[config.mk]
export PLATFORM = ihp-sg13g2
export DESIGN_NAME = pkt_sync_framer_flat
export DESIGN_NICKNAME = d
export VERILOG_FILES = /design/src/rtl/pkt_sync_framer_if.sv /design/src/rtl/pkt_sync_framer.sv /design/src/flat_wrapper.sv
export SDC_FILE = /design/constraint.sdc
export NUM_CORES = 1
export LEC_CHECK = 0
export ABC_AREA = 1
export BUFFER_PORTS_ARGS = -buffer_cell sg13g2_buf_2
export CORE_MARGIN = 35
export CORE_UTILIZATION = 56
export DETAILED_ROUTE_END_ITERATION = 7
export PLACE_DENSITY = 0.79
export SYNTH_ARGS = -nofsm -noshare
export SYNTH_HDL_FRONTEND = slang
export SYNTH_SLANG_ARGS = --single-unit
export TNS_END_PERCENT = 10
[constraint.sdc]
create_clock -name clk -period 1.8 [get_ports clk]
set_input_delay 0.27 -clock clk [delete_from_list [all_inputs] [get_ports clk]]
set_output_delay 0.27 -clock clk [all_outputs]
set_load 0.03 [all_outputs]
[src/rtl/pkt_sync_framer_if.sv]
`default_nettype none
// ============================================================================
//  Module      : pkt_sync_framer_if
//  Description : Byte-stream handshake bundle for the packet sync framer.
//                Upstream side is di_rdy/di/di_acpt, downstream side is
//                do_rdy/do_data/do_acpt, plus lock and sync-error status.
//  Revision    : 1.0  initial release
// ============================================================================
interface pkt_sync_framer_if;
  logic       di_rdy;
  logic [7:0] di;
  logic       di_acpt;
  logic       do_rdy;
  logic [7:0] do_data;
  logic       do_acpt;
  logic       locked;
  logic       sync_err;

  // Environment side: sources input bytes and sinks output bytes.
  modport master (
    output di_rdy, di, do_acpt,
    input  di_acpt, do_rdy, do_data, locked, sync_err
  );

  // Framer side.
  modport slave (
    input  di_rdy, di, do_acpt,
    output di_acpt, do_rdy, do_data, locked, sync_err
  );
endinterface
`default_nettype wire

[src/rtl/pkt_sync_framer.sv]
`default_nettype none
// ============================================================================
//  Module      : pkt_sync_framer
//  Description : Hunts for the packet sync byte (SYNC_A or SYNC_B) at PKT_LEN
//                spacing, declares lock after LOCK_CNT good syncs and then
//                forwards whole aligned packets through a one-deep output
//                register. Bytes seen before lock are consumed and dropped.
//  Revision    : 1.0  initial release
// ============================================================================
module pkt_sync_framer #(
  parameter int unsigned PKT_LEN    = 204,
  parameter int unsigned LOCK_CNT   = 3,
  parameter int unsigned UNLOCK_CNT = 3,
  parameter logic [7:0]  SYNC_A     = 8'h47,
  parameter logic [7:0]  SYNC_B     = 8'hB8
) (
  input wire               clk,
  input wire               reset_n,
  pkt_sync_framer_if.slave bus
);

  localparam logic [7:0] C_LAST_POS   = 8'(PKT_LEN - 1);
  localparam logic [7:0] C_LOCK_TGT   = 8'(LOCK_CNT);
  localparam logic [7:0] C_UNLOCK_TGT = 8'(UNLOCK_CNT);

  typedef enum logic [1:0] {
    ST_HUNT   = 2'd0,
    ST_VERIFY = 2'd1,
    ST_LOCK   = 2'd2
  } state_t;

  state_t     state_q, state_d;
  logic [7:0] pos_q, pos_d;
  logic [7:0] good_q, good_d;
  logic [7:0] miss_q, miss_d;
  logic       do_rdy_q, do_rdy_d;
  logic [7:0] do_data_q, do_data_d;
  logic       locked_q, locked_d;
  logic       sync_err_q, sync_err_d;

  logic       w_is_sync;
  logic       w_di_acpt;
  logic       w_in_xfer;
  logic       w_out_xfer;
  logic       w_at_boundary;
  logic [7:0] w_pos_inc;
  logic       w_load;

  assign w_is_sync     = (bus.di == SYNC_A) || (bus.di == SYNC_B);
  // Outside LOCK every byte is swallowed; in LOCK we accept only when the
  // output register is empty or being drained this cycle.
  assign w_di_acpt     = (state_q == ST_LOCK) ? (!do_rdy_q || bus.do_acpt) : 1'b1;
  assign w_in_xfer     = bus.di_rdy && w_di_acpt;
  assign w_out_xfer    = do_rdy_q && bus.do_acpt;
  assign w_at_boundary = (pos_q == 8'd0);
  assign w_pos_inc     = (pos_q == C_LAST_POS) ? 8'd0 : pos_q + 8'd1;

  // Sync hunt / verify / lock sequencing, evaluated once per accepted byte.
  always_comb begin
    state_d    = state_q;
    pos_d      = pos_q;
    good_d     = good_q;
    miss_d     = miss_q;
    sync_err_d = 1'b0;
    w_load     = 1'b0;

    if (w_in_xfer) begin
      case (state_q)
        ST_HUNT: begin
          if (w_is_sync) begin
            pos_d  = 8'd1;
            good_d = 8'd1;
            if (C_LOCK_TGT <= 8'd1) begin
              state_d = ST_LOCK;
              miss_d  = 8'd0;
              w_load  = 1'b1;
            end else begin
              state_d = ST_VERIFY;
            end
          end
        end

        ST_VERIFY: begin
          pos_d = w_pos_inc;
          if (w_at_boundary) begin
            if (w_is_sync) begin
              good_d = good_q + 8'd1;
              if (good_q + 8'd1 >= C_LOCK_TGT) begin
                state_d = ST_LOCK;
                miss_d  = 8'd0;
                w_load  = 1'b1;
              end
            end else begin
              // The failing byte is not reconsidered as a fresh sync candidate.
              state_d = ST_HUNT;
              pos_d   = 8'd0;
              good_d  = 8'd0;
            end
          end
        end

        ST_LOCK: begin
          pos_d  = w_pos_inc;
          w_load = 1'b1;
          if (w_at_boundary) begin
            if (w_is_sync) begin
              miss_d = 8'd0;
            end else begin
              sync_err_d = 1'b1;
              if (miss_q + 8'd1 >= C_UNLOCK_TGT) begin
                // Drop the bad boundary byte so output ends on a whole packet.
                state_d = ST_HUNT;
                pos_d   = 8'd0;
                good_d  = 8'd0;
                miss_d  = 8'd0;
                w_load  = 1'b0;
              end else begin
                // Tolerated miss: keep alignment and forward the byte.
                miss_d = miss_q + 8'd1;
              end
            end
          end
        end

        default: begin
          state_d = ST_HUNT;
          pos_d   = 8'd0;
          good_d  = 8'd0;
          miss_d  = 8'd0;
        end
      endcase
    end
  end

  // One-deep output register: drain on downstream accept, refill on load.
  always_comb begin
    do_rdy_d  = do_rdy_q;
    do_data_d = do_data_q;
    locked_d  = (state_d == ST_LOCK);
    if (w_out_xfer) begin
      do_rdy_d = 1'b0;
    end
    if (w_load) begin
      do_rdy_d  = 1'b1;
      do_data_d = bus.di;
    end
  end

  // State and output registers; reset clears everything including a held byte.
  always_ff @(posedge clk or negedge reset_n) begin
    if (!reset_n) begin
      state_q    <= ST_HUNT;
      pos_q      <= 8'd0;
      good_q     <= 8'd0;
      miss_q     <= 8'd0;
      do_rdy_q   <= 1'b0;
      do_data_q  <= 8'd0;
      locked_q   <= 1'b0;
      sync_err_q <= 1'b0;
    end else begin
      state_q    <= state_d;
      pos_q      <= pos_d;
      good_q     <= good_d;
      miss_q     <= miss_d;
      do_rdy_q   <= do_rdy_d;
      do_data_q  <= do_data_d;
      locked_q   <= locked_d;
      sync_err_q <= sync_err_d;
    end
  end

  assign bus.di_acpt  = w_di_acpt;
  assign bus.do_rdy   = do_rdy_q;
  assign bus.do_data  = do_data_q;
  assign bus.locked   = locked_q;
  assign bus.sync_err = sync_err_q;

endmodule
`default_nettype wire

[src/flat_wrapper.sv]
// flat-port wrapper written by rule: the top's interface ports become plain ports
module pkt_sync_framer_flat 
#(
  parameter int unsigned PKT_LEN    = 204,
  parameter int unsigned LOCK_CNT   = 3,
  parameter int unsigned UNLOCK_CNT = 3,
  parameter logic [7:0]  SYNC_A     = 8'h47,
  parameter logic [7:0]  SYNC_B     = 8'hB8
)
  (clk, reset_n, bus_di_rdy, bus_di, bus_do_acpt, bus_di_acpt, bus_do_rdy, bus_do_data, bus_locked, bus_sync_err);
  pkt_sync_framer_if bus_i ();
  input wire clk;
  input wire reset_n;
  input wire logic [$bits(bus_i.di_rdy)-1:0] bus_di_rdy;
  input wire logic [$bits(bus_i.di)-1:0] bus_di;
  input wire logic [$bits(bus_i.do_acpt)-1:0] bus_do_acpt;
  output wire logic [$bits(bus_i.di_acpt)-1:0] bus_di_acpt;
  output wire logic [$bits(bus_i.do_rdy)-1:0] bus_do_rdy;
  output wire logic [$bits(bus_i.do_data)-1:0] bus_do_data;
  output wire logic [$bits(bus_i.locked)-1:0] bus_locked;
  output wire logic [$bits(bus_i.sync_err)-1:0] bus_sync_err;
  assign bus_i.di_rdy = bus_di_rdy;
  assign bus_i.di = bus_di;
  assign bus_i.do_acpt = bus_do_acpt;
  assign bus_di_acpt = bus_i.di_acpt;
  assign bus_do_rdy = bus_i.do_rdy;
  assign bus_do_data = bus_i.do_data;
  assign bus_locked = bus_i.locked;
  assign bus_sync_err = bus_i.sync_err;
  pkt_sync_framer #(.PKT_LEN(PKT_LEN), .LOCK_CNT(LOCK_CNT), .UNLOCK_CNT(UNLOCK_CNT), .SYNC_A(SYNC_A), .SYNC_B(SYNC_B)) u_core (.clk(clk), .reset_n(reset_n), .bus(bus_i));
endmodule
* After elaboration in Yosys (flattened, before gate mapping)
Index checks and enable logic that the tools add are counted.
** Storage, ports and cells
- Register bits :: 37
- Bits of input ports :: 12
- Output and inout port bits :: 12
- Word-level logic and storage cells :: 83
** Operators by class
- Add/sub/neg operators :: 3
- $lt $le $gt $ge :: 2
- Equality and inequality tests :: 13
- Muxes and demuxes :: 45
- Bitwise gates (word level) :: 1
- Reductions and logical operators :: 11
** Operators by type and width (number)
- two-way mux 8 bit :: 18
- one-hot mux 8 bit (3 select lines) :: 3
- adder 8 x 1 -> 8 bit, second input constant :: 3
- == test 8 bit, second input constant :: 2
- >= comparator 8 x 2 -> 1 bit, second input constant :: 2
- two-way mux 2 bit :: 8
- two-way mux 1 bit :: 14
- AND reduction 6 bit :: 2
- != test 2 x 1 -> 1 bit, second input constant :: 5
- == test 8 x 7 -> 1 bit, second input constant :: 1
- logical NOT 8 bit :: 1
- one-hot mux 2 bit (3 select lines) :: 1
- == test 2 bit, second input constant :: 2
- != test 2 bit, second input constant :: 2
- == test 2 x 1 -> 1 bit, second input constant :: 1
- logical AND 1 bit :: 2
- logical NOT 2 bit :: 1
- logical OR 1 bit :: 2
- one-hot mux 1 bit (2 select lines) :: 1
- AND reduction 2 bit :: 1
- nonzero test 2 bit :: 1
- logical NOT 1 bit :: 1
- inverter 1 bit :: 1

* Longest topological paths before layout
Gate-level depths: netlist of run 1.
- Depth in word-level cells :: 8
- Mapped depth :: 14

* Worst setup path after synthesis of run 1
OpenSTA, ideal clock, no wires.
- Kind :: flip-flop to flip-flop
- Start :: register u_core.do_rdy_q (netlist: u_core.bus.do_rdy)
- End :: register u_core.good_q[2]
- Data arrival time :: 1180 ps
- Required time :: 1671 ps
- Slack :: 491 ps
- Stages on the path, launching flop included :: 11
- Buffers on the path :: 0
- Clock period less this slack :: 1309 ps
- Cell sequence :: dfrbpq_1 > nor2b_1 > nand2_2 > nand2_2 > inv_2 > nand2_1 > nand2_2 > inv_4 > nor3_2 > nand3_1 > o21ai_1
** Between the ends
- Cells in the longest elaborated chain, start to end :: 5
** Ends and longest elaborated chain
- from (decl) :: line pkt_sync_framer.sv:36 : logic do_rdy_q, do_rdy_d;
- from (signal assigned) :: line pkt_sync_framer.sv:165 : do_rdy_q <= do_rdy_d;
- logical NOT 1 bit :: line pkt_sync_framer.sv:52 : assign w_di_acpt = (state_q == ST_LOCK) ? (!do_rdy_q || bus.do_acpt) : 1'b1;
- logical OR 1 bit :: line pkt_sync_framer.sv:52
- two-way mux 1 bit :: line pkt_sync_framer.sv:52
- net bus_di_acpt :: line flat_wrapper.sv:17 : output wire logic [$bits(bus_i.di_acpt)-1:0] bus_di_acpt;
- logical AND 1 bit :: line pkt_sync_framer.sv:53 : assign w_in_xfer = bus.di_rdy && w_di_acpt;
- AND reduction 6 bit (no line)
- to (signal assigned) :: line pkt_sync_framer.sv:163 : good_q <= good_d;
- to (decl) :: line pkt_sync_framer.sv:34 : logic [7:0] good_q, good_d;
The timed path passes the listed nets, and every way through them passes these cells.
A chain may end at the register's enable or synchronous reset.

* Final worst setup path of run 1
- Start :: register u_core.good_q[0]
- End :: register u_core.locked_q (netlist: u_core.bus.locked)
** Between the ends
- Cells in the longest elaborated chain, start to end :: 8
** Ends and longest elaborated chain
- adder 8 x 1 -> 8 bit :: line pkt_sync_framer.sv:88 : if (good_q + 8'd1 >= C_LOCK_TGT) begin
- >= comparator 8 x 2 -> 1 bit :: line pkt_sync_framer.sv:88
- two-way mux 2 bit :: line pkt_sync_framer.sv:88
- two-way mux 2 bit :: line pkt_sync_framer.sv:86 : if (w_is_sync) begin
- two-way mux 2 bit :: line pkt_sync_framer.sv:85 : if (w_at_boundary) begin
- one-hot mux 2 bit (3 select lines) :: line pkt_sync_framer.sv:68 : case (state_q)
- two-way mux 2 bit :: line pkt_sync_framer.sv:67 : if (w_in_xfer) begin
- == test 2 bit :: line pkt_sync_framer.sv:139 : locked_d = (state_d == ST_LOCK);
- net u_core.locked_d :: line pkt_sync_framer.sv:38 : logic locked_q, locked_d;
- to (signal assigned) :: line pkt_sync_framer.sv:167 : locked_q <= locked_d;
- to (decl) :: line pkt_sync_framer.sv:38
The timed path passes the listed nets, and every way through them passes these cells.

==> run_results.csv, run 1 <==
group,metric,value,unit
status,status,"finished clean",
clocking,cts_tree,"done",
drt,top_layer,"Metal4",
job,max_cap_violations,0,
cells_and_area,n_antenna_cell,0,
floorplan,nWellTaps,0,
sta,fin_skew,0.003694,ns
power,peakVddDrop,6.457,mV
floorplan,num_rows,18,
sta,worst_pin_slew,0.3266,ns
yosys,yosysSeqAreaShare,48.89,%
sta,drv_slew,0,
floorplan,die_w,144.5,um
floorplan,core-area,5062,um^2
sta,worst_slack,0.2202,ns
setup_path,cp-end-kind,"register",
setup_path,crit_arrival,1.67,ns
yosys,syn_area,3106,um^2
clocking,cts_resized,0,
hold_path,hold_class,"in -> reg",
sta,fin_crit_sh,87.77,%
clocking,cts.sinks,31,
sta,drv_fanout,0,
global_routing,grt_pass1_wl,9144,um
clocking,cts_hold_buf,0,
clocking,numCtsBuffers,9,
power,powerDensity,667.3,nW/um^2
cells_and_area,fin_util,68.85,%
cells_and_area,drive_above_1_share,26.51,%
sta,max_freq,633.0,MHz
floorplan,die_y,144.5,um
global_routing,grt_max_degree,9,
drt,via_count,1513,
setup_path,startpoint_type,"register",
placed_design,gp_congestion,0.5184,
yosys,syn-num-nets,221,
global_routing,antenna_found_initial,0,
clocking,root_buffer,"buf_4",
global_routing,grt.overflow.total,0,
setup_path,cp.required,1.89,ns
yosys,netlist_instances,209,
setup_path,r2r_setup_slack,0.22,ns
placed_design,place_ws,0.2205,ns
global_routing,grt_pass1_vias,1487,
setup_path,criticalPathCategory,"reg -> reg",
cells_and_area,n_fill_cell,263,
floorplan,dieArea,20870,um^2
setup_path,r2r_start,"u_core.good_q[0]",
floorplan,io_pins,24,
sta,rsz0062_at_grt,"no",
floorplan,initial_core_util,61.36,%
drt,drt-total-wl,5859,um
yosys,synth_cell_types,24,
hold_path,min_to,"u_core.bus.do_data[2]",
yosys,yosysWarnings,1,
sta,max-slew-margin-rel,86.97,%
drt,avgViaCountPerCell,6.076,
placed_design,hpwlAfterDp,4822,um
setup_path,crit_slowest_cell,"dfrbpq_1",
setup_path,crit_family,"simple AND/OR/NAND/NOR gates",
drt,firstDrtPassIters,4,
cells_and_area,nets,262,
hold_path,min_path_cells,3,
cells_and_area,syn2layout_area_growth,12.21,%
clocking,clock_latency,0.21,ns
yosys,yosys_register_bits,31,
power,finalPower,0.002326,W
setup_path,path_max_fanout,6,
yosys,syn_avg_cell_area,14.86,um^2
drt,drc_errors,0,
setup_path,max_stage_delay,0.24,ns
drt,wl_per_cell,23.53,um
sta,hold_viol_final,0,
sta,tns,0,ns
setup_path,crit_top_cell,"nand2_2",
setup_path,worstRegToRegCells,11,
setup_path,regToRegEndpoint,"u_core.bus.locked",
drt,route.metal4.wl,148,um
placed_design,io_buffers,23,
sta,min_period,1.580,ns
clocking,post-cts-setup-buffer-count,0,
drt,wl_metal2,3192,um
sta,finalSetupViolations,0,
hold_path,min_from,"bus_di[2]",
clocking,clk_pin_slew,0.04,ns
clocking,cts.path.max_buffers,2,
global_routing,grtUsageTotal,3.807,%
power,p_leak,113.6,nW
setup_path,critPathBufInv,1,
drt,drt_iter0_drc,74,
setup_path,cp_cell_sequence,"nand3_1 > nor3_2 > nand2_2 > xnor2_1 > nor2_2 > nand2_2 > nand4_1 > nand2_2 > nand2_2 > buf_1 > a21oi_2",
clocking,htree_num_levels,3,
drt,wl_metal3,2517,um
drt,antenna_left,0,
-- how the worst max path moves through the flow --
stage	start	to	slack [ns]	depth (start not counted)
after detailed placement	bus_di[7]	u_core.bus.do_data[0]	0.22	12
after floorplan	u_core.bus.do_rdy	u_core.good_q[2]	0.49	10
after CTS	u_core.good_q[1]	u_core.bus.locked	0.24	11
final	u_core.good_q[0]	u_core.bus.locked	0.22	11
after global routing	u_core.good_q[1]	u_core.bus.do_data[6]	0.05	12
after global placement	bus_di[7]	u_core.bus.do_data[6]	0.31	12
-- area by class of cell --
| type | count | area (um^2) | area share, % |
|---|---|---|---|
| Multi-Input combinational cell | 153 | 1419 | 40.71 |
| Clock inverter | 1 | 5.443 | 0.1562 |
| Timing Repair Buffer | 31 | 266.7 | 7.652 |
| Clock buffer | 9 | 130.6 | 3.748 |
| Inverter | 24 | 145.2 | 4.165 |
| Sequential cell | 31 | 1519 | 43.57 |
-- routing by layer --
metal | vias up | GRT usage (%)
Metal1 | 789 | -
Metal2 | 688 | 9.801
Metal3 | 36 | 5.839
Metal4 | 0 | 0
Metal5 | - | 0
-- power breakdown --
group / internal [W] / total (W) / switching (W)
clock network: 0.000184 / 0.000336 / 0.000152
registers: 0.00120 / 0.00129 / 0.0000930
logic: 0.000238 / 0.000700 / 0.000462
-- cells in the mapped netlist (all sizes together) --
library cell	n	area (um^2)
nand3b	2	25.40
nor3	9	96.16
inv	24	145.2
xnor2	4	58.06
nor4	3	43.55
nand2b	7	68.95
nor2	29	221.4
a22oi	2	21.70
nor2b	3	27.22
buf	1	23.59
nand3	16	145.2
nand2	51	450.0
nand4	6	65.32
dfrbpq	31	1519
a21oi	11	105.2
o21ai	10	90.72
-- cells by family after synthesis --
group | after synthesis | share of synthesized area [%]
flip-flops | 31 | 48.89
XOR/XNOR | 4 | 1.869
AO/OA/AOI/OAI | 23 | 7.007
buffers and inverters | 25 | 5.432
AND/OR/NAND/NOR | 126 | 36.80
-- sequential cells by signal (all words and copies together) (netlist names) --
signal and cells:
u_core.bus.do_data 8, u_core.good_q 8, u_core.pos_q 8, u_core.miss_q 2, u_core.state_q 2, u_core.bus.do_rdy 1, u_core.bus.locked 1, u_core.bus.sync_err 1
-- metrics by stage --
step | instances | hold WS [ns] | cell area (um^2)
floorplan | 209 | 0.2744 | 3106
global placement | 239 | 0.2775 | 3349
detailed placement | 239 | 0.2800 | 3349
CTS | 249 | 0.2438 | 3485
global route | 249 | 0.2416 | 3485
finish | 249 | 0.2532 | 3485
-- cell usage in the layout (no fill, tap or decap) --
cell type,count
nand4_1,6
nand2_2,22
inv_4,2
nand3b_1,2
nand2b_1,6
nor2_1,26
inv_2,2
nor2_2,3
o21ai_1,10
nand2_1,29
nor4_1,2
buf_4,9
a22oi_1,2
dfrbpq_1,31
buf_2,23
nor2b_1,3
a21oi_1,10
nor3_1,7
xnor2_1,4
nand3_1,16
inv_1,21
a21oi_2,1
nor3_2,2
nand2b_2,1
nor4_2,1
buf_1,8
-- worst min-delay path: stages --
cell	delay (ns)
buf_2	0.07
nand3_1	0.05
nand2_2	0.04
Power figures use the tool's default switching activity.
==> run 2: changes to the inputs <==
--- a/config.mk
+++ b/config.mk
@@ -6,7 +6,7 @@
 export NUM_CORES = 1
 export LEC_CHECK = 0
 export ABC_AREA = 1
-export BUFFER_PORTS_ARGS = -buffer_cell sg13g2_buf_2
+export BUFFER_PORTS_ARGS = -buffer_cell sg13g2_buf_4
 export CORE_MARGIN = 35
 export CORE_UTILIZATION = 56
 export DETAILED_ROUTE_END_ITERATION = 7
==> run 2 against run 1 <==
Compared with the run above:
- hold slack got worse by 0.015 ns
- clock skew increased by 0.0013 ns
- critical endpoint is now u_core.bus.do_data[6]
- clock power increased by 1%
- routed wire length increased by 0.48%
- cell area increased by 3.6%
- global-route usage about the same
- sequential cell count unchanged
- setup slack got worse by 0.014 ns
- critical path type unchanged
- register-to-register slack about the same
- die area unchanged
- clock-buffer cell count unchanged
- first-iteration DRC count increased by 23%
==> run_results.csv, run 2 (synthesis gave the netlist of run 1 again) <==
group,metric,value,unit
status,status,"finished clean",
global_routing,grt.overflow.total,0,
sta,fin_crit_sh,88.54,%
clocking,clock_latency,0.22,ns
drt,drc_errors,0,
sta,max_freq,627.5,MHz
setup_path,path_max_fanout,6,
sta,min_period,1.594,ns
drt,firstDrtPassIters,4,
drt,antenna_left,0,
placed_design,place_ws,0.2402,ns
setup_path,crit_arrival,1.70,ns
clocking,cts.sinks,31,
clocking,clk_pin_slew,0.04,ns
setup_path,cp-end-kind,"register",
global_routing,antenna_found_initial,0,
floorplan,nWellTaps,0,
placed_design,gp_congestion,0.5203,
sta,hold_viol_final,0,
floorplan,num_rows,18,
hold_path,hold_class,"in -> reg",
global_routing,grtUsageTotal,3.853,%
sta,drv_slew,0,
drt,drt-total-wl,5887,um
drt,via_count,1563,
placed_design,hpwlAfterDp,4680,um
power,peakVddDrop,4.849,mV
drt,wl_metal3,2599,um
cells_and_area,fin_util,71.33,%
cells_and_area,syn2layout_area_growth,16.24,%
clocking,cts.path.max_buffers,2,
floorplan,initial_core_util,61.36,%
clocking,numCtsBuffers,9,
cells_and_area,layout_common_cells,"buf_4, dfrbpq_1, nand2_1, nor2_1, nand2_2",
drt,drt_iter0_drc,91,
floorplan,die_y,144.5,um
setup_path,startpoint_type,"register",
sta,tns,0,ns
sta,worst_slack,0.2063,ns
floorplan,io_pins,24,
cells_and_area,final_common_cell,"buf_4",
drt,route.metal4.wl,211,um
drt,wl_metal2,3062,um
setup_path,cp.required,1.90,ns
sta,rsz0062_at_grt,"no",
sta,worst_pin_slew,0.3269,ns
setup_path,criticalPathCategory,"reg -> reg",
sta,finalSetupViolations,0,
clocking,cts_tree,"done",
floorplan,die_w,144.5,um
cells_and_area,nets,262,
floorplan,core-area,5062,um^2
global_routing,grt_pass1_wl,9302,um
job,max_cap_violations,0,
cells_and_area,n_antenna_cell,0,
global_routing,grt_pass1_vias,1514,
sta,max-slew-margin-rel,86.96,%
clocking,root_buffer,"buf_4",
floorplan,dieArea,20870,um^2
power,powerDensity,659.6,nW/um^2
clocking,cts_resized,0,
clocking,cts_hold_buf,0,
clocking,htree_num_levels,3,
power,p_leak,113.3,nW
sta,whs,0.2383,ns
sta,fin_skew,0.004977,ns
sta,drv_fanout,0,
clocking,post-cts-setup-buffer-count,0,
global_routing,grt_max_degree,9,
power,finalPower,0.002382,W
placed_design,io_buffers,23,
drt,wl_per_cell,23.64,um
drt,avgViaCountPerCell,6.277,
cells_and_area,drive_above_1_share,26.51,%
==> run 2: changes by cell type in the layout (fill, tap and decap cells not counted) <==
cell | previous run | this run
buf_4 | 9 | 32
buf_2 | 23 | 0
==> run 2: final cells by class <==
| cell class | instances | area, um^2 |
|---|---|---|
| Fill cell | 235 | 1452 |
| Timing Repair Buffer | 31 | 391.9 |
| Multi-Input combinational cell | 153 | 1419 |
| Clock buffer | 9 | 130.6 |
| Clock inverter | 1 | 5.443 |
| Inverter | 24 | 145.2 |
| Sequential cell | 31 | 1519 |
==> run 2: metal layers <==
metal	share of wire, %	vias to the layer above	track usage [%]
Metal1	-	790	-
Metal2	52	725	9.490
Metal3	44	46	6.250
Metal4	3.6	2	0
Metal5	0.22	-	0
==> run 2: worst paths after layout <==
kind                                       startpoint                     to  slack [ns]  cells past startpoint
worst min-delay path                        bus_di[5]  u_core.bus.do_data[5]        0.24                      3
max in group asynchronous                     reset_n  u_core.bus.do_data[6]        1.24                      2
worst max-delay path                 u_core.good_q[0]  u_core.bus.do_data[6]        0.21                     12
worst max register to register       u_core.good_q[0]  u_core.bus.do_data[6]        0.21                     12
min in group asynchronous                     reset_n  u_core.bus.do_data[2]        0.25                      1
worst min register to register  u_core.bus.do_data[5]  u_core.bus.do_data[5]        0.30                      2
==> run 2: power breakdown <==
group	switching, W	internal [W]
Clock	0.000156	0.000184
Sequential	0.0000983	0.00120
Combinational	0.000463	0.000282
==> run 2: worst max-delay path, cell delays in order (launching register included) <==
cell,delay (ns)
dfrbpq_1,0.24
nand3_1,0.16
nor3_2,0.17
nand2_2,0.10
xnor2_1,0.13
nor2_2,0.07
nand2_2,0.05
nand4_1,0.11
nand2_2,0.06
nand2_2,0.12
buf_1,0.18
nand2_2,0.06
nand2_2,0.04
==> run 2: through the flow <==
step	instance area [um^2]	cells
after floorplan	3106	209
after global placement	3475	239
after detailed placement	3475	239
after CTS	3611	249
after global routing	3611	249
final	3611	249
==> run 3: changes to the inputs <==
==> constraint.sdc (replaced) <==
create_clock -name clk -period 1.5 [get_ports clk]
set_input_delay 0.225 -clock clk [delete_from_list [all_inputs] [get_ports clk]]
set_output_delay 0.225 -clock clk [all_outputs]
set_load 0.03 [all_outputs]
==> run 3 against run 2 <==
Compared with the run above:
- global-route usage decreased by 0.15 points
- routed wire length decreased by 5.3%
- core utilization increased by 1.0 points
- sequential share of layout area decreased by 0.46 points
- first-iteration DRC count decreased by 4.4%
- hold slack got worse by 0.047 ns
- register-to-register slack got worse by 0.12 ns
- via count decreased by 5.3%
- final cell count increased by 1.2%
- clock skew decreased by 0.0022 ns
- total power increased by 20%
- sequential cell count unchanged
==> run_results.csv, run 3 (synthesis gave the netlist of run 1 again) <==
group,metric,value,unit
status,status,"finished clean",
cells_and_area,final_cell_area,3663,um^2
setup_path,cp_cell_sequence,"nand3_1 > nor3_2 > nand2_2 > xnor2_1 > nor2_2 > nand2_2 > nand4_1 > nand2_2 > nand2_2 > buf_4 > nand2_2 > nand2_2",
hold_path,min_to,"u_core.bus.do_data[7]",
sta,rsz0062_at_grt,"yes",
hold_path,min_from,"bus_di[7]",
sta,max-slew-margin-rel,90.67,%
hold_path,min_path_cells,3,
setup_path,max_stage_delay,0.22,ns
setup_path,regToRegEndpoint,"u_core.bus.do_data[2]",
clocking,clk_pin_slew,0.04,ns
setup_path,cp.required,1.60,ns
floorplan,dieArea,20870,um^2
cells_and_area,final_common_cell,"buf_4",
placed_design,hpwlAfterDp,4476,um
floorplan,die_y,144.5,um
drt,drc_errors,0,
setup_path,r2r_setup_slack,0.08,ns
sta,drv_slew,0,
sta,worst_slack,0.08469,ns
setup_path,critPathLaunch,"u_core.good_q[1]",
placed_design,placed_area,3493,um^2
setup_path,startpoint_type,"register",
drt,avgViaCountPerCell,5.873,
placed_design,io_buffers,23,
cells_and_area,n_antenna_cell,0,
setup_path,crit_arrival,1.52,ns
drt,wl_per_cell,22.13,um
hold_path,hold_class,"in -> reg",
placed_design,gp_congestion,0.5122,
cells_and_area,finalNonFillerCells,252,
cells_and_area,layout_common_cells,"buf_4, dfrbpq_1, nand2_1, nor2_1, nand2_2",
sta,fin_skew,0.002819,ns
setup_path,path_max_fanout,6,
global_routing,grt_max_degree,9,
sta,finalSetupViolations,0,
setup_path,cp-end-kind,"register",
power,p_leak,110.1,nW
clocking,cts.path.max_buffers,2,
global_routing,grt_pass1_wl,9064,um
clocking,cts_tree,"done",
sta,tns,0,ns
sta,hold_viol_final,0,
floorplan,die_w,144.5,um
floorplan,io_pins,24,
floorplan,num_rows,18,
cells_and_area,syn2layout_area_growth,17.93,%
drt,drt-total-wl,5577,um
setup_path,criticalPathCategory,"reg -> reg",
global_routing,grtUsageTotal,3.705,%
cells_and_area,nets,265,
floorplan,core-area,5062,um^2
drt,drt_iter0_drc,87,
drt,via_count,1480,
setup_path,crit_family,"simple AND/OR/NAND/NOR gates",
sta,fin_crit_sh,94.35,%
sta,drv_fanout,0,
setup_path,worstRegToRegCells,12,
drt,antenna_left,0,
power,powerDensity,780.1,nW/um^2
sta,max_freq,706.6,MHz
sta,min_period,1.415,ns
setup_path,r2r_start,"u_core.good_q[1]",
global_routing,grt.overflow.total,0,
clocking,htree_num_levels,3,
cells_and_area,drive_above_1_share,29.76,%
clocking,cts_hold_buf,0,
sta,worst_pin_slew,0.2339,ns
power,finalPower,0.002858,W
placed_design,post-place-cells,241,
clocking,root_buffer,"buf_4",
power,peakVddDrop,9.741,mV
global_routing,grt_pass1_vias,1493,
floorplan,initial_core_util,61.36,%
clocking,numCtsBuffers,9,
setup_path,crit_slowest_cell,"dfrbpq_2",
clocking,cts.sinks,31,
job,max_cap_violations,0,
setup_path,crit_top_cell,"nand2_2",
global_routing,antenna_found_initial,0,
placed_design,place_ws,0.03749,ns
setup_path,critPathBufInv,1,
floorplan,nWellTaps,0,
clocking,clock_latency,0.22,ns
drt,firstDrtPassIters,4,
==> run 3: changes by cell type in the layout (fill, tap and decap cells not counted), sizes merged <==
cell  delta
buf      +3
==> run 3: worst max-delay path by stage <==
| stage | to | slack (ns) | cells past startpoint |
|---|---|---|---|
| after global routing | u_core.bus.do_data[2] | -0.02 | 12 |
| after floorplan | u_core.good_q[2] | 0.19 | 10 |
| after global placement | u_core.bus.do_data[2] | 0.05 | 11 |
| final | u_core.bus.do_data[2] | 0.08 | 12 |
| after detailed placement | u_core.bus.do_data[6] | 0.04 | 11 |
| after CTS | u_core.bus.do_data[2] | 0.04 | 11 |
==> run 3: layer usage <==
layer	GRT usage, %	wire length (um)	up-vias
Metal1	-	-	796
Metal2	9.138	2973	655
Metal3	6.003	2420	29
Metal4	0	183	0
Metal5	0	0	-
==> run 3: what timing repair did <==
| action | CTS | global route |
|---|---|---|
| setup endpoints to repair | 0 | 13 |
| resized for setup | 0 | 9 |
| setup buffers | 0 | 1 |
==> run 3: layout make-up <==
cell class	count	area (um^2)
Sequential cell	31	1524
Clock buffer	9	130.6
Clock inverter	1	5.443
Inverter	24	145.2
Multi-Input combinational cell	153	1426
Fill cell	232	1399
Timing Repair Buffer	34	431.8
==> run 3: power by group <==
group / switching, W / total (W) / internal [W]
logic: 0.000547 / 0.000902 / 0.000354
clock network: 0.000183 / 0.000404 / 0.000220
registers: 0.000112 / 0.00155 / 0.00144
total: 0.000843 / 0.00286 / 0.00202
==> run 3: worst reg2reg max path, stage delays in order (launching register included) <==
cell,delay (ns)
dfrbpq_2,0.22
nand3_1,0.13
nor3_2,0.17
nand2_2,0.09
xnor2_1,0.14
nor2_2,0.07
nand2_2,0.04
nand4_1,0.11
nand2_2,0.06
nand2_2,0.09
buf_4,0.12
nand2_2,0.04
nand2_2,0.04
==> run 3: stage by stage <==
step                hold WS (ns)  utilization, %
finish                    0.1909           72.37
detailed placement        0.2867           69.00
floorplan                 0.2744               -
global route              0.1731           72.37
CTS                       0.1867           71.68
global placement          0.2804           69.00
